<file path="config.mk">
export PLATFORM = asap7
export DESIGN_NAME = generador_obstaculos
export DESIGN_NICKNAME = d
export VERILOG_FILES = /design/src/rtl/generador_obstaculos_pkg.sv /design/src/rtl/generador_obstaculos_lfsr8.sv /design/src/rtl/generador_obstaculos.sv
export SDC_FILE = /design/constraint.sdc
export NUM_CORES = 1
export LEC_CHECK = 0
export ABC_AREA = 1
export BUFFER_PORTS_ARGS = -buffer_cell BUFx2_ASAP7_75t_R
export CAP_MARGIN = 25
export CORE_AREA = 1 1 13.4 13.6
export CORNER = BC
export CTS_BUF_LIST = BUFx8_ASAP7_75t_R
export DETAILED_ROUTE_END_ITERATION = 6
export DIE_AREA = 0 0 14.4 14.6
export REMOVE_ABC_BUFFERS = 1
export SLEW_MARGIN = 20
export SYNTH_ARGS = -nofsm -noshare
export SYNTH_HDL_FRONTEND = slang
export SYNTH_SLANG_ARGS = --single-unit
</file>
<file path="constraint.sdc">
# times in ps, capacitances in fF
create_clock -name clk_ob -period 290 [get_ports clk_ob]
set_clock_uncertainty 15 [all_clocks]
set_input_delay 29 -clock clk_ob [delete_from_list [all_inputs] [get_ports clk_ob]]
set_output_delay 29 -clock clk_ob [all_outputs]
set_load 1 [all_outputs]
</file>
<file path="src/rtl/generador_obstaculos_pkg.sv">
// Shared constants for the obstacle lane: game-state codes, blank digit and the
// obstacle ROM, reused by the collision stage.
package generador_obstaculos_pkg;

    typedef enum logic [3:0] {
        ST_APAGADO   = 4'd0,
        ST_HOLA      = 4'd1,
        ST_PERSONAJE = 4'd2,
        ST_JUEGO     = 4'd3,
        ST_GP        = 4'd4,
        ST_YN        = 4'd5
    } presente_t;

    localparam logic [6:0] BLANK     = 7'b0000000;
    localparam logic [1:0] VD_PIERDE = 2'd1;

    localparam logic [6:0] OBS_ROM [10] = '{
        7'b0001111, 7'b1100011, 7'b0111000, 7'b0010011, 7'b1000001,
        7'b0111111, 7'b0110110, 7'b0010101, 7'b0110001, 7'b1111110
    };

    // Folds the low LFSR nibble (0..15) onto the ten ROM slots.
    function automatic logic [3:0] obs_idx(input logic [7:0] l);
        logic [3:0] n;
        n = l[3:0];
        return (n < 4'd10) ? n : n - 4'd10;
    endfunction

    function automatic logic [6:0] obs_rom(input logic [3:0] idx);
        return (idx < 4'd10) ? OBS_ROM[idx] : BLANK;
    endfunction

endpackage

</file>
<file path="src/rtl/generador_obstaculos_lfsr8.sv">
// 8-bit Fibonacci LFSR, taps 8,6,5,4; advances only while en is high.
module lfsr8 #(
    parameter logic [7:0] SEMILLA = 8'hA5
) (
    input  logic       clk_ob,
    input  logic       rst,
    input  logic       en,
    output logic [7:0] q
);

    logic fb;

    assign fb = q[7] ^ q[5] ^ q[4] ^ q[3];

    always_ff @(posedge clk_ob) begin
        if (rst) begin
            q <= SEMILLA;
        end else if (en) begin
            q <= {q[6:0], fb};
        end
    end

endmodule

</file>
<file path="src/rtl/generador_obstaculos.sv">
// Obstacle lane: a level-dependent prescaler shifts three 7-segment digits toward
// the hero, alternating random obstacles with blanks and scoring cleared ones.
module generador_obstaculos
    import generador_obstaculos_pkg::*;
#(
    parameter logic [23:0] PER0      = 24'd12_500_000,
    parameter logic [23:0] PER1      = 24'd9_000_000,
    parameter logic [23:0] PER2      = 24'd6_000_000,
    parameter logic [23:0] PER3      = 24'd3_500_000,
    parameter logic [7:0]  PTS_NIVEL = 8'd16,
    parameter logic [7:0]  SEMILLA   = 8'hA5
) (
    input  logic        clk_ob,
    input  logic        rst,
    input  logic [3:0]  presente,
    input  logic [1:0]  v_d,
    output logic [20:0] disp_obs,
    output logic        tick,
    output logic [7:0]  puntos,
    output logic [1:0]  nivel
);

    logic [23:0] presc;
    logic [23:0] per_act;
    logic [3:0]  presente_prev;
    logic        obs_sig;
    logic [7:0]  lfsr_q;
    logic        corriendo;
    logic        limpiar;
    logic [6:0]  entrada;
    logic [7:0]  puntos_nx;
    logic [1:0]  nivel_nx;

    function automatic logic [1:0] nivel_de(input logic [7:0] p);
        logic [7:0] q;
        q = p / PTS_NIVEL;
        return (q > 8'd3) ? 2'd3 : q[1:0];
    endfunction

    always_comb begin
        per_act = PER0;
        case (nivel)
            2'd0:    per_act = PER0;
            2'd1:    per_act = PER1;
            2'd2:    per_act = PER2;
            default: per_act = PER3;
        endcase
    end

    assign corriendo = (presente == ST_JUEGO || presente == ST_GP) && (v_d != VD_PIERDE);
    // Clearing fires continuously in apagado, but only on the entry cycle of hola.
    assign limpiar   = (presente == ST_APAGADO) ||
                       (presente == ST_HOLA && presente_prev != ST_HOLA);
    // ">=" lets a level change that lowers the period fire on the next running cycle.
    assign tick      = !rst && corriendo && (presc >= per_act - 24'd1);
    assign entrada   = obs_sig ? obs_rom(obs_idx(lfsr_q)) : BLANK;

    always_comb begin
        puntos_nx = puntos;
        if (disp_obs[6:0] != BLANK && puntos != 8'hFF) begin
            puntos_nx = puntos + 8'd1;
        end
        nivel_nx = nivel_de(puntos_nx);
    end

    always_ff @(posedge clk_ob) begin
        if (rst) begin
            presc         <= '0;
            disp_obs      <= '0;
            puntos        <= '0;
            nivel         <= '0;
            obs_sig       <= 1'b1;
            presente_prev <= ST_APAGADO;
        end else begin
            presente_prev <= presente;
            if (limpiar) begin
                presc    <= '0;
                disp_obs <= '0;
                puntos   <= '0;
                nivel    <= '0;
                obs_sig  <= 1'b1;
            end else if (tick) begin
                presc    <= '0;
                disp_obs <= {entrada, disp_obs[20:7]};
                puntos   <= puntos_nx;
                nivel    <= nivel_nx;
                obs_sig  <= ~obs_sig;
            end else if (corriendo) begin
                presc <= presc + 24'd1;
            end
        end
    end

    lfsr8 #(
        .SEMILLA(SEMILLA)
    ) u_lfsr (
        .clk_ob(clk_ob),
        .rst   (rst),
        .en    (corriendo),
        .q     (lfsr_q)
    );

endmodule

</file>
# Yosys cells after proc, flatten, opt, wreduce, memory -nomap -nowiden
# Memory sizes are Yosys's and may differ from the RTL's.
# Cells that the tools add are included.
dict set report op_classes {
  addsub 4
  n_lt_le_gt_ge 5
  n_eq_ne 8
  mux 8
  bitwise_logic 5
  n_reduce_logical 14
}
# op count
set ops {}
lappend ops {{$pmux 24 s3} 1}
lappend ops {{$mux 7} 4}
lappend ops {{$add 24x1->24 const B} 1}
lappend ops {{$ge 24x24->1} 1}
lappend ops {{$sub 24x1->24 const B} 1}
lappend ops {{$add 8x1->8 const B} 1}
lappend ops {{$lt 4x4->1 const B} 2}
lappend ops {{$mux 8} 1}
lappend ops {{$ne 8x8->1 const B} 1}
lappend ops {{$reduce_bool 7->1} 1}
lappend ops {{$ge 5x5->1 const B} 1}
lappend ops {{$logic_and 1x1->1} 5}
lappend ops {{$not 4->5} 1}
lappend ops {{$eq 4x1->1 const B} 1}
lappend ops {{$eq 4x2->1 const B} 1}
lappend ops {{$eq 4x3->1 const B} 1}
lappend ops {{$gt 4x2->1 const B} 1}
lappend ops {{$logic_not 4->1} 1}
lappend ops {{$mux 4} 1}
lappend ops {{$ne 4x1->1 const B} 1}
lappend ops {{$sub 4x4->4 const B} 1}
lappend ops {{$reduce_or 3->1} 1}
lappend ops {{$xor 1x1->1} 3}
lappend ops {{$eq 2x1->1 const B} 1}
lappend ops {{9 further kinds} 10}
dict set report word_totals {
  register_bits 68
  romBits 112
  input_bits 8
  output_inout_bits 32
  elab_cells 53
  memories 1
}
# name depth word_bits rd rd_clocked_by_memory_dff write_ports line
set mem_list {}
lappend mem_list {{(no name shown)} 16 7 1 0 0 generador_obstaculos_pkg.sv:30} ;# return (idx < 4'd10) ? OBS_ROM[idx] : BLANK;

# Longest topological paths before layout
# Gate-level depths: netlist of the first run.
dict set report depth {
  ltp_word 8
  mapped_depth 14
  depth_no_buf 12
}

# Modules after synthesis
# Synthesis of the first run repeated with hierarchy kept, for this count alone.
dict set report hier_totals {
  hier_cells 539
  hier_area_um2 63.569
}
# module instances cells_each area_each_um2 seq_area_each_um2
set by_module_without_submodules {}
lappend by_module_without_submodules {generador_obstaculos 1 500 58.378 17.496}
lappend by_module_without_submodules {lfsr8 1 39 5.190 2.333}

# Worst setup path before layout of the first run
# Ideal clock, no wire load.
dict set report synth_path {
  path_type {reg-to-reg}
  from {register nivel[1]}
  to {register puntos[6]}
  setup_ps 15.2
  arrival_time_ps 222.7
  t_required_ps 259.8
  path_slack_ps 37.1
  stages_incl_launch_ff 13
  n_path_buf 3
  synth_period_minus_slack_ps 252.9
  cell_sequence {DFFHQNx1 > BUFx6f > BUFx3 > XNOR2x2 > NAND2x1 > NAND3x1 > OAI21x1 > AOI21x1 > INVx1 > OAI21x1 > BUFx3 > AO21x1 > NOR2x1}
}
dict set report synth_between {
  elab_chain_len 5
  elab_cells_between_ends 7
  classes_between {add/sub: 1; order compare: 1; eq/ne: 2; mux: 1; reduce/logical: 2}
}
# item line
set synth_rtl {}
lappend synth_rtl {{from (decl)} generador_obstaculos.sv:20} ;# output logic [1:0] nivel
lappend synth_rtl {{from (signal assigned)} generador_obstaculos.sv:86} ;# nivel <= nivel_nx;
lappend synth_rtl {{$eq 2x2->1 (tied with other cells)} generador_obstaculos.sv:42} ;# case (nivel)
lappend synth_rtl {{$pmux 24 s3 *} generador_obstaculos.sv:42}
lappend synth_rtl {{$sub 24x1->24 *} generador_obstaculos.sv:55} ;# assign tick = !rst && corriendo && (presc >= per_act - 24'd1);
lappend synth_rtl {{$ge 24x24->1 *} generador_obstaculos.sv:55}
lappend synth_rtl {{$logic_and 1x1->1 *} generador_obstaculos.sv:55}
lappend synth_rtl {{to (signal assigned)} generador_obstaculos.sv:85} ;# puntos <= puntos_nx;
lappend synth_rtl {{to (decl)} generador_obstaculos.sv:19} ;# output logic [7:0] puntos,
# Every way passes the cells marked *; elsewhere a longest branch is shown, timed or not.
# A chain may end at the register's enable or synchronous reset.

# Worst setup path in the final report of the first run
dict set report layout_path {
  from {register nivel[0]}
  to {output tick}
}
dict set report layout_between {
  elab_chain_len 5
  elab_cells_between_ends 7
  classes_between {add/sub: 1; order compare: 1; eq/ne: 2; mux: 1; reduce/logical: 2}
}
# item line
set layout_rtl {}
lappend layout_rtl {{$eq 2x2->1 (tied with other cells)} generador_obstaculos.sv:42}
lappend layout_rtl {{$pmux 24 s3 *} generador_obstaculos.sv:42}
lappend layout_rtl {{$sub 24x1->24 *} generador_obstaculos.sv:55}
lappend layout_rtl {{$ge 24x24->1 *} generador_obstaculos.sv:55}
lappend layout_rtl {{$logic_and 1x1->1 *} generador_obstaculos.sv:55}
lappend layout_rtl {{to (decl)} generador_obstaculos.sv:18} ;# output logic tick,
# Marks and branches as above.

==> qor.txt, run 1 <==
==========================================================================================
Status ...................................................................... finished clean
Worst-margin pin slew .......................................................      83.5 ps
CP max FO ...................................................................            4
Power per standard cell area ................................................  9610 nW/um2
Antenna diode count .........................................................            0
Number of standard cells in the layout, taps in and fillers out .............          742
Relative slew margins .......................................................        73.9%
Leading cell types in the layout, fill and taps excluded .................... INVx1, NOR2x1, NAND2x1, DFFHQNx1, BUFx2
All-Layer GR Usage ..........................................................        7.21%
Fin. Hold Viols .............................................................            0
DRC violation count after routing ...........................................            0
Highest Clock Rate ..........................................................     3520 MHz
# fillers ...................................................................          810
Post-route clock period utilization .........................................        98.0%
Multi-input gate area .......................................................     40.5 um2
Final max-slew violation count ..............................................            0
Global route total overflow .................................................            0
Count of endpoints failing setup in the final report ........................            0
Total detailed-routing wirelength ...........................................      1180 um
Final design instance area without fill .....................................     76.5 um2
Cell leakage power ..........................................................    0.0514 uW
Required arrival time at the worst endpoint .................................       246 ps
First drt pass iteration count ..............................................            3
Post-synthesis async set-or-reset flop share ................................           0%
Detail-routed via count per cell ............................................         6.08
CTS sink cnt ................................................................           68
Global-route wire length before repair ......................................      1980 um
Die Area ....................................................................      210 um2
CTS tree ....................................................................        built
Routed M2 length ............................................................       506 um
Syn Area/Cell ...............................................................    0.116 um2
Worst min path class ........................................................ input port to register
Critical path startpoint category ...........................................     register
Reg-to-reg critical path startpoint .........................................     nivel[0]
Post-synth top flop .........................................................     DFFHQNx1
Most common cell after layout, fill and taps aside ..........................        INVx1
Seq/Total Area, Yosys .......................................................        29.4%
Area overhead of the layout relative to synthesis ...........................        13.6%
# H-tree levels .............................................................            3
Critical hold path startpoint ...............................................          rst
Post-placement worst setup slack ............................................      3.89 ps
Number of global-route vias before repair ...................................         4402
Maxcap violations ...........................................................            0
Maximum number of pins on one net before global-route repair ................           36
Netlist cell types ..........................................................           33
Final routed wire length divided by cell count ..............................      1.58 um
Final period demand of the worst path .......................................       284 ps
Num CTS Buffers .............................................................            9
Final Wtd Congestion ........................................................        0.561
Clock root buffer master ....................................................        BUFx8
Routed M3 length ............................................................       581 um
Worst Path Arrival ..........................................................       240 ps
Maximum VDD drop ............................................................      3170 uV
Via count ...................................................................         4510
M4 routed WL ................................................................        63 um
Top sig layer ...............................................................           M5
Number of register bits inferred by synthesis ...............................           68
Worst-case clock buffer depth ...............................................            2
Clock edge transition at the registers on the reported setup and hold paths .        13 ps
IO buf count ................................................................           39
Total Nets Final ............................................................          653
Category of the most critical setup path .................................... register to output pin
Post-detailed-placement half-perimeter wirelength ...........................       881 um
Number of nets still failing antenna checks after routing ...................            0
Final worst slack ...........................................................      5.73 ps
Setup repair after global routing missed its margin .........................          yes
Share of cells above drive strength 1 .......................................        25.4%
DR iter-0 viols .............................................................           87
Starting Density ............................................................        43.9%
Area of the core region .....................................................      154 um2
Die span in y ...............................................................      14.6 um
Mapped cell area ............................................................     67.4 um2
Yosys warning total .........................................................            1
Clock insertion delay at the later pin of the skew report ...................        41 ps
Inst Count DP ...............................................................          705
Endpoint class of the critical path .........................................   output pin
Count of boundary I/O pins ..................................................           40
Std cell rows ...............................................................           46
Number of cells produced by synthesis .......................................          581
Register area ...............................................................     19.8 um2
Critical path launch point ..................................................     nivel[0]
Horizontal die dimension ....................................................      14.4 um
Placed Area .................................................................     72.3 um2
==========================================================================================
==> through the flow <==
step / setup TNS [ps] / utilization [%] / hold slack [ps] / total power [uW]
6_report: 0 / 49.8 / 11.5 / 735
5_1_grt: -2.84 / 49.8 / 11.9 / 754
4_1_cts: -0.122 / 49.8 / 10.4 / 740
3_5_place_dp: 0 / 47.1 / 19.1 / 431
3_3_place_gp: 0 / 47.1 / 18.8 / 430
2_1_floorplan: -6487 / - / 10.4 / 420
==> worst max-delay path, cell delays in order (launching register included) <==
cell and delay, ps:
DFFHQNx1 42, BUFx3 18, XOR2x1 25, BUFx6f 19, XOR2x1 19, NOR2x1 13
NAND2x1 12, NOR2x1 10, OAI21x1 7, AOI21x1 14, BUFx6f 17
==> routing by layer <==
metal	track usage, %	vias up
M2	16.1	2413
M4	2.13	33
M6	0	0
M5	1.88	0
M3	14.7	129
M1	-	1935
M7	0	-
==> synth_stat cells, types with 5 or more instances <==
library cell  instances  area, um2
INVx1                97       4.24
NOR2x1               91       7.96
NAND2x1              77       6.74
DFFHQNx1             68       19.8
AO21x1               36       3.15
OAI21x1              31       3.62
AOI21x1              28       3.27
XOR2x2               28       4.49
AND3x1               22       1.92
OA21x2               21       2.14
BUFx2                17       1.24
NAND3x1              15       2.41
AND2x2                5      0.437
BUFx3                 5      0.437
BUFx6f                5      0.729
==> flip-flops by register name, indices dropped and copies added (netlist names) <==
| register | cells |
|---|---|
| disp_obs | 21 |
| presente_prev | 4 |
| puntos | 8 |
| presc | 24 |
| obs_sig | 1 |
| nivel | 2 |
| u_lfsr.q | 8 |
==> cells by family after synthesis <==
family / Yosys count / share of synthesized area, %
AND/OR/NAND/NOR: 226 / 31.8
flip-flops: 68 / 29.4
buffers and inverters: 128 / 10.6
AO/OA/AOI/OAI: 123 / 19.5
adder cells (fa/ha/maj): 1 / 0.195
XOR/XNOR: 35 / 8.40
==> layout make-up <==
class	instances	share of cell area, %
Inverter	99	5.76
Multi-Input combinational cell	385	52.9
Clock inverter	7	0.820
Timing Repair Buffer	82	9.01
Tap cell	92	3.51
Clock buffer	9	2.06
Sequential cell	68	25.9
==> power by group <==
group	internal (uW)	leakage (uW)	switching (uW)
sequential	358	0.0110	2.78
clock	156	0.00184	157
combinational	27.2	0.0385	34.6
==> final timing paths <==
check / end / slack [ps] / cells past startpoint
hold / removal: u_lfsr.q[6] / 11 / 4
setup reg to reg: disp_obs[13] / 8 / 13
hold reg to reg: u_lfsr.q[7] / 19 / 1
setup / recovery: tick / 6 / 10
==> repair_timing <==
action                     CTS  global route
pin swaps                    1             3
resized for setup            4             2
setup buffers                8             1
hold buffers                13             0
hold endpoints to repair     5             0
setup endpoints to repair    1             1
Power figures use the tool's default switching activity.
==> inputs of run 2 (changes only) <==
--- a/config.mk
+++ b/config.mk
@@ -13,6 +13,7 @@
 export CTS_BUF_LIST = BUFx8_ASAP7_75t_R
 export DETAILED_ROUTE_END_ITERATION = 6
 export DIE_AREA = 0 0 14.4 14.6
+export PLACE_DENSITY = 0.66
 export REMOVE_ABC_BUFFERS = 1
 export SLEW_MARGIN = 20
 export SYNTH_ARGS = -nofsm -noshare
==> constraint.sdc (replaced) <==
# times in ps, capacitances in fF
create_clock -name clk_ob -period 230 [get_ports clk_ob]
set_clock_uncertainty 15 [all_clocks]
set_input_delay 23 -clock clk_ob [delete_from_list [all_inputs] [get_ports clk_ob]]
set_output_delay 23 -clock clk_ob [all_outputs]
set_load 1 [all_outputs]
==> run 2 against run 1 <==
  * The run now ends with negative setup slack unresolved
  * Critical path type is now register to register
  * Clock power grew 32%
  * Sequential cell count is the same
  * Critical path depth grew 6
  * Via count grew 8.8%
==> qor.txt, run 2 (synthesis results as in run 1) <==
==========================================================================================
Final max-slew violation count ..............................................            0   unchanged
Worst-margin pin slew .......................................................      92.8 ps   +9.25 ps
Status ...................................................................... finished, violations left
Flip-flop count of the largest register, all copies and words added .........           24   unchanged
Violations in the final reports ............................................. negative setup slack
Category of the most critical setup path .................................... register to register
Worst-case clock buffer depth ...............................................            2   unchanged
R2r setup slk ...............................................................       -48 ps   -55 ps
Largest registers ........................................................... presc x24, disp_obs x21
Worst Path Arrival ..........................................................       291 ps   +50 ps
DRC violation count after routing ...........................................            0   unchanged
Cell leakage power ..........................................................    0.0660 uW   +28%
Num CTS Buffers .............................................................            9   unchanged
Worst min path class ........................................................ input port to register
Clock edge transition at the registers on the reported setup and hold paths .        14 ps   about the same
Final worst slack ...........................................................     -47.5 ps   -53.2 ps
Maximum VDD drop ............................................................      4730 uV   +49%
Area overhead of the layout relative to synthesis ...........................        29.0%
Fin. Hold Viols .............................................................            0   unchanged
Horizontal die dimension ....................................................      14.4 um   unchanged
Required arrival time at the worst endpoint .................................       243 ps   -3 ps
Reg-to-reg critical path startpoint .........................................     nivel[0]
DR iter-0 viols .............................................................           64   -26%
Final Wtd Congestion ........................................................        0.546   -2.7%
Number of global-route vias before repair ...................................         4763   +8.2%
Final period demand of the worst path .......................................       278 ps
CP max FO ...................................................................            8   +4
Share of cells above drive strength 1 .......................................        36.5%   +11 points
Number of standard cells in the layout, taps in and fillers out .............          820   +11%
Global route total overflow .................................................            0   unchanged
Via count ...................................................................         4908   +8.8%
Global-route wire length before repair ......................................      2090 um   +5.7%
# H-tree levels .............................................................            3   unchanged
Critical path launch point ..................................................     nivel[0]
Post-route clock period utilization .........................................         121%
Setup repair after global routing missed its margin .........................          yes
Relative slew margins .......................................................        71.0%   -2.9 points
Count of boundary I/O pins ..................................................           40   unchanged
Detail-routed via count per cell ............................................         5.99   -1.5%
Area of the core region .....................................................      154 um2   unchanged
Count of endpoints failing setup in the final report ........................           57   +57
CTS sink cnt ................................................................           68   unchanged
Inst Count DP ...............................................................          775   +9.9%
Post-detailed-placement half-perimeter wirelength ...........................       967 um   +9.8%
Critical path startpoint category ...........................................     register
Number of nets still failing antenna checks after routing ...................            0   unchanged
CTS tree ....................................................................        built
Maxcap violations ...........................................................            0   unchanged
Power per standard cell area ................................................ 11000 nW/um2   +15%
Die Area ....................................................................      210 um2   unchanged
Leading cell types in the layout, fill and taps excluded .................... INVx1, BUFx3, NOR2x1, NAND2x1, DFFHQNx1
Most common cell after layout, fill and taps aside ..........................        INVx1
Most flops, register ........................................................        presc
Clock root buffer master ....................................................        BUFx8
Total Nets Final ............................................................          731   +12%
Worst hold slack across all endpoints .......................................      2.04 ps   -9.42 ps
Antenna diode count .........................................................            0   unchanged
Endpoint class of the critical path .........................................     register
Clock insertion delay at the later pin of the skew report ...................        42 ps   about the same
Critical hold path startpoint ...............................................          rst
Starting Density ............................................................        43.9%   unchanged
All-Layer GR Usage ..........................................................        7.58%   +0.37 points
Std cell rows ...............................................................           46   unchanged
Highest Clock Rate ..........................................................     3600 MHz
Total detailed-routing wirelength ...........................................      1280 um   +8.9%
IO buf count ................................................................           39   unchanged
Die span in y ...............................................................      14.6 um   unchanged
Maximum number of pins on one net before global-route repair ................           19   -47%
Final routed wire length divided by cell count ..............................      1.56 um   -1.5%
First drt pass iteration count ..............................................            2   -1
==========================================================================================
==> run 2: changes by cell type in the layout (fill, tap and decap cells not counted), sizes merged <==
cell / before / now
BUF: 91 / 168
CKINVDC: 0 / 1
INV: 106 / 105
NOR2: 92 / 93
==> run 2: layer usage <==
metal / global-route usage (%) / routed length (um)
M7: 0 / 0
M6: 0 / 0
M5: 1.68 / 20
M4: 2.21 / 73
M3: 16.1 / 652
M2: 16.5 / 532
==> run 2: critical path, stage by stage (launching register included) <==
cell and delay (ps):
DFFHQNx1 47, BUFx6f 23, BUFx6f 16, BUFx3 13, OAI21x1 9, NAND2x1 8, NOR2x1 11, AOI21x1 10
NAND2x1 10, OAI21x1 9, AOI21x1 13, BUFx3 16, BUFx6f 15, BUFx6f 15, BUFx12f 15, NAND2x2 7
NAND3x1 9
==> run 2: through the flow <==
| step | TNS [ps] | cell area, um2 | util, % | setup WS [ps] | power, uW |
|---|---|---|---|---|---|
| 4_1_cts | -1652 | 84.8 | 55.2 | -47.4 | 957 |
| 2_1_floorplan | -10273 | 64.6 | - | -218 | 530 |
| 6_report | -2058 | 86.9 | 56.6 | -47.5 | 957 |
| 5_1_grt | -2547 | 86.9 | 56.6 | -55.4 | 979 |
| 3_5_place_dp | -1626 | 78.9 | 51.4 | -35.9 | 548 |
| 3_3_place_gp | -1525 | 78.9 | 51.4 | -32.0 | 547 |
==> run 2: layout make-up <==
class / instances / area (um2)
clock inverter: 7 / 0.948
timing repair buffer: 159 / 15.2
inverter: 99 / 4.40
sequential: 68 / 19.8
fill: 817 / 66.7
multi-input combinational: 386 / 42.3
tap: 92 / 2.68
clock buffer: 9 / 1.57
==> run 2: power breakdown <==
| group | leakage (uW) | switching (uW) | internal [uW] |
|---|---|---|---|
| Sequential | 0.0111 | 3.04 | 451 |
| Combinational | 0.0530 | 49.7 | 40.4 |
| Clock | 0.00196 | 211 | 202 |
| Total | 0.0660 | 264 | 693 |
==> run 2: final timing paths <==
path                       to  cells after the start
setup reg to reg      obs_sig                     16
setup / recovery      obs_sig                     16
hold / removal    u_lfsr.q[6]                      4
hold reg to reg   u_lfsr.q[7]                      1
==> run 2: what timing repair did <==
item	CTS	global route
resized for setup	34	25
cloned	7	2
endpoints found under the setup margin	57	57
setup buffers	7	7
endpoints found under the hold margin	5	0
hold buffers	8	0
pin swaps	18	27
==> inputs of run 3 (changes only) <==
--- a/config.mk
+++ b/config.mk
@@ -13,7 +13,7 @@
 export CTS_BUF_LIST = BUFx8_ASAP7_75t_R
 export DETAILED_ROUTE_END_ITERATION = 6
 export DIE_AREA = 0 0 14.4 14.6
-export PLACE_DENSITY = 0.66
+export PLACE_DENSITY = 0.73
 export REMOVE_ABC_BUFFERS = 1
 export SLEW_MARGIN = 20
 export SYNTH_ARGS = -nofsm -noshare
==> constraint.sdc (replaced) <==
# times in ps, capacitances in fF
create_clock -name clk_ob -period 310 [get_ports clk_ob]
set_clock_uncertainty 15 [all_clocks]
set_input_delay 31 -clock clk_ob [delete_from_list [all_inputs] [get_ports clk_ob]]
set_output_delay 31 -clock clk_ob [all_outputs]
set_load 1 [all_outputs]
==> run 3 against run 2 <==
  * The run now ends clean
  * Setup slack better by 62 ps
  * Global-route usage is 1.0 points lower
  * Critical path depth is 5 lower
  * Core utilization is 7.5 points lower
  * Register-to-register slack better by 71 ps
  * Die area stayed put
  * Hold slack better by 2.7 ps
  * Combinational power is 39% lower
  * Clock power is 27% lower
  * Total power is 27% lower
==> qor.txt, run 3 (synthesis results as in run 1) <==
==========================================================================================
Share of cells above drive strength 1 .......................................        23.3%   -13 points
Most common cell after layout, fill and taps aside ..........................        INVx1
Fin. Hold Viols .............................................................            0   unchanged
Combinational power share ...................................................         7.9%   -1.5 points
Post-placement worst setup slack ............................................      15.4 ps   +51.2 ps
Count of boundary I/O pins ..................................................           40   unchanged
Post-detailed-placement half-perimeter wirelength ...........................       834 um   -14%
Detail-routed via count per cell ............................................         6.12   +2.3%
Final period demand of the worst path .......................................       295 ps
Number of nets still failing antenna checks after routing ...................            0   unchanged
Via count ...................................................................         4452   -9.3%
Worst-case clock buffer depth ...............................................            2   unchanged
# fillers ...................................................................          790   -3.3%
Die span in y ...............................................................      14.6 um   unchanged
Post-route clock period utilization .........................................        95.2%
DRC violation count after routing ...........................................            0   unchanged
Flip-flop count of the largest register, all copies and words added .........           24   unchanged
Std cell rows ...............................................................           46   unchanged
Internal Pwr Total ..........................................................       508 uW   -27%
Horizontal die dimension ....................................................      14.4 um   unchanged
Largest registers ........................................................... presc x24, disp_obs x21
Clock edge transition at the registers on the reported setup and hold paths .        13 ps   about the same
# H-tree levels .............................................................            3   unchanged
Maxcap violations ...........................................................            0   unchanged
Global-route wire length before repair ......................................      1820 um   -13%
IO buf count ................................................................           39   unchanged
Global route total overflow .................................................            0   unchanged
All-Layer GR Usage ..........................................................        6.54%   -1.0 points
Worst path max stage delay ..................................................        46 ps   about the same
Starting Density ............................................................        43.9%   unchanged
Total detailed-routing wirelength ...........................................      1090 um   -15%
Final max-slew violation count ..............................................            0   unchanged
Number of standard cells in the layout, taps in and fillers out .............          727   -11%
Clock insertion delay at the later pin of the skew report ...................        42 ps   about the same
Antenna diode count .........................................................            0   unchanged
Status ...................................................................... finished clean
Category of the most critical setup path .................................... register to output pin
Critical path startpoint category ...........................................     register
Total Nets Final ............................................................          638   -13%
Setup repair after global routing missed its margin .........................           no
Cell leakage power ..........................................................    0.0500 uW   -24%
Fraction of power spent switching nets ......................................        27.0%   -0.60 points
Highest Clock Rate ..........................................................     3390 MHz
Final Wtd Congestion ........................................................        0.576   +5.5%
Area of the core region .....................................................      154 um2   unchanged
Cell with the biggest individual delay on the critical path .................     DFFHQNx1
Core utilization of the finished layout .....................................        49.1%   -7.5 points
Maximum number of pins on one net before global-route repair ................           38   +19
Clock network power share ...................................................        43.6%   +0.5 points
Final routed wire length divided by cell count ..............................      1.50 um   -3.9%
CTS tree ....................................................................        built
Die Area ....................................................................      210 um2   unchanged
First drt pass iteration count ..............................................            3   +1
CP Cell Sequence ............................................................ BUFx6f, INVx3, NAND2x1, NOR2x1, OAI21x1, INVx1, NAND2x1, NOR2x1, OAI21x1, AOI21x1, BUFx2
Final worst slack ...........................................................      14.9 ps   +62.4 ps
CP max FO ...................................................................           15   +7
Most flops, register ........................................................        presc
Net Sw Power ................................................................       187 uW   -29%
Worst-margin pin slew .......................................................       102 ps   +9.22 ps
DR iter-0 viols .............................................................           92   +44%
Maximum VDD drop ............................................................      3070 uV   -35%
Worst min path class ........................................................ input port to register
Endpoint class of the critical path .........................................   output pin
Power per standard cell area ................................................  9230 nW/um2   -16%
Clock root buffer master ....................................................        BUFx8
Area overhead of the layout relative to synthesis ...........................        11.9%
Relative slew margins .......................................................        68.1%   -2.9 points
Worst Path Arrival ..........................................................       249 ps   -42 ps
Number of global-route vias before repair ...................................         4233   -11%
Count of endpoints failing setup in the final report ........................            0   -100%
CTS sink cnt ................................................................           68   unchanged
Required arrival time at the worst endpoint .................................       264 ps   +21 ps
Num CTS Buffers .............................................................            9   unchanged
Inst Count DP ...............................................................          695   -10%
Leading cell types in the layout, fill and taps excluded .................... INVx1, NOR2x1, NAND2x1, DFFHQNx1, BUFx2
Sequential fraction of design power .........................................        48.5%   +1.1 points
==========================================================================================
[run 3: area by class of cell]
class / count / area (um2) / share of cell area (%)
inverters: 99 / 4.39 / 5.82
clock buffers: 9 / 1.57 / 2.09
multi-input cells: 385 / 40.4 / 53.6
clock inverters: 7 / 0.948 / 1.26
repair buffers: 67 / 5.53 / 7.33
flip-flops and latches: 68 / 19.8 / 26.3
well taps: 92 / 2.68 / 3.56
[run 3: final timing paths]
check,start,endpoint,slack [ps],depth (start not counted)
worst min-delay path,rst,u_lfsr.q[6],5,3
worst max register to register,nivel[1],disp_obs[13],23,14
worst min register to register,u_lfsr.q[6],u_lfsr.q[7],17,1
worst max-delay path,nivel[1],tick,15,11
[run 3: timing repair]
action,4_1_cts,5_1_grt
hold buffers,8,0
gates resized for setup,2,3
endpoints found under the hold margin,4,0
endpoints found under the setup margin,1,1
pin swaps,0,1
setup buffers,0,8
[run 3: power groups by stage]
stage                     Sequential, uW  Clock, uW  Combinational, uW
after floorplan                      348          0               45.1
after global placement               348          0               52.4
after detailed placement             348          0               53.1
after CTS                            337        308               55.3
after global routing                 337        318               57.9
final                                337        303               55.1
[run 3: metal layers]
| metal | track usage [%] | routed length, um | part of all wire [%] | vias to the layer above |
|---|---|---|---|---|
| M3 | 13.5 | 546 | 50 | 128 |
| M2 | 14.1 | 460 | 42 | 2394 |
| M1 | - | - | - | 1905 |
| M7 | 0 | 0 | 0 | - |
| M5 | 1.90 | 23 | 2.1 | 0 |
| M4 | 2.24 | 60 | 5.5 | 25 |
| M6 | 0 | 0 | 0 | 0 |
[run 3: metrics by stage]
stage	TNS [ps]	instance area (um2)	power, uW	hold slack [ps]
after floorplan	-5301	64.6	393	12.4
after global placement	0	71.3	400	18.9
after detailed placement	0	71.3	401	19.3
after CTS	0	74.5	700	3.08
after global routing	0	75.4	713	5.74
final	0	75.4	696	4.75
[run 3: worst max-delay path, delay by kind of cell, from the launching register on]
family	cells	cell delay, ps
AO/OA/AOI/OAI	3	36
buffers and inverters	4	68
flip-flops	1	46
AND/OR/NAND/NOR	4	51
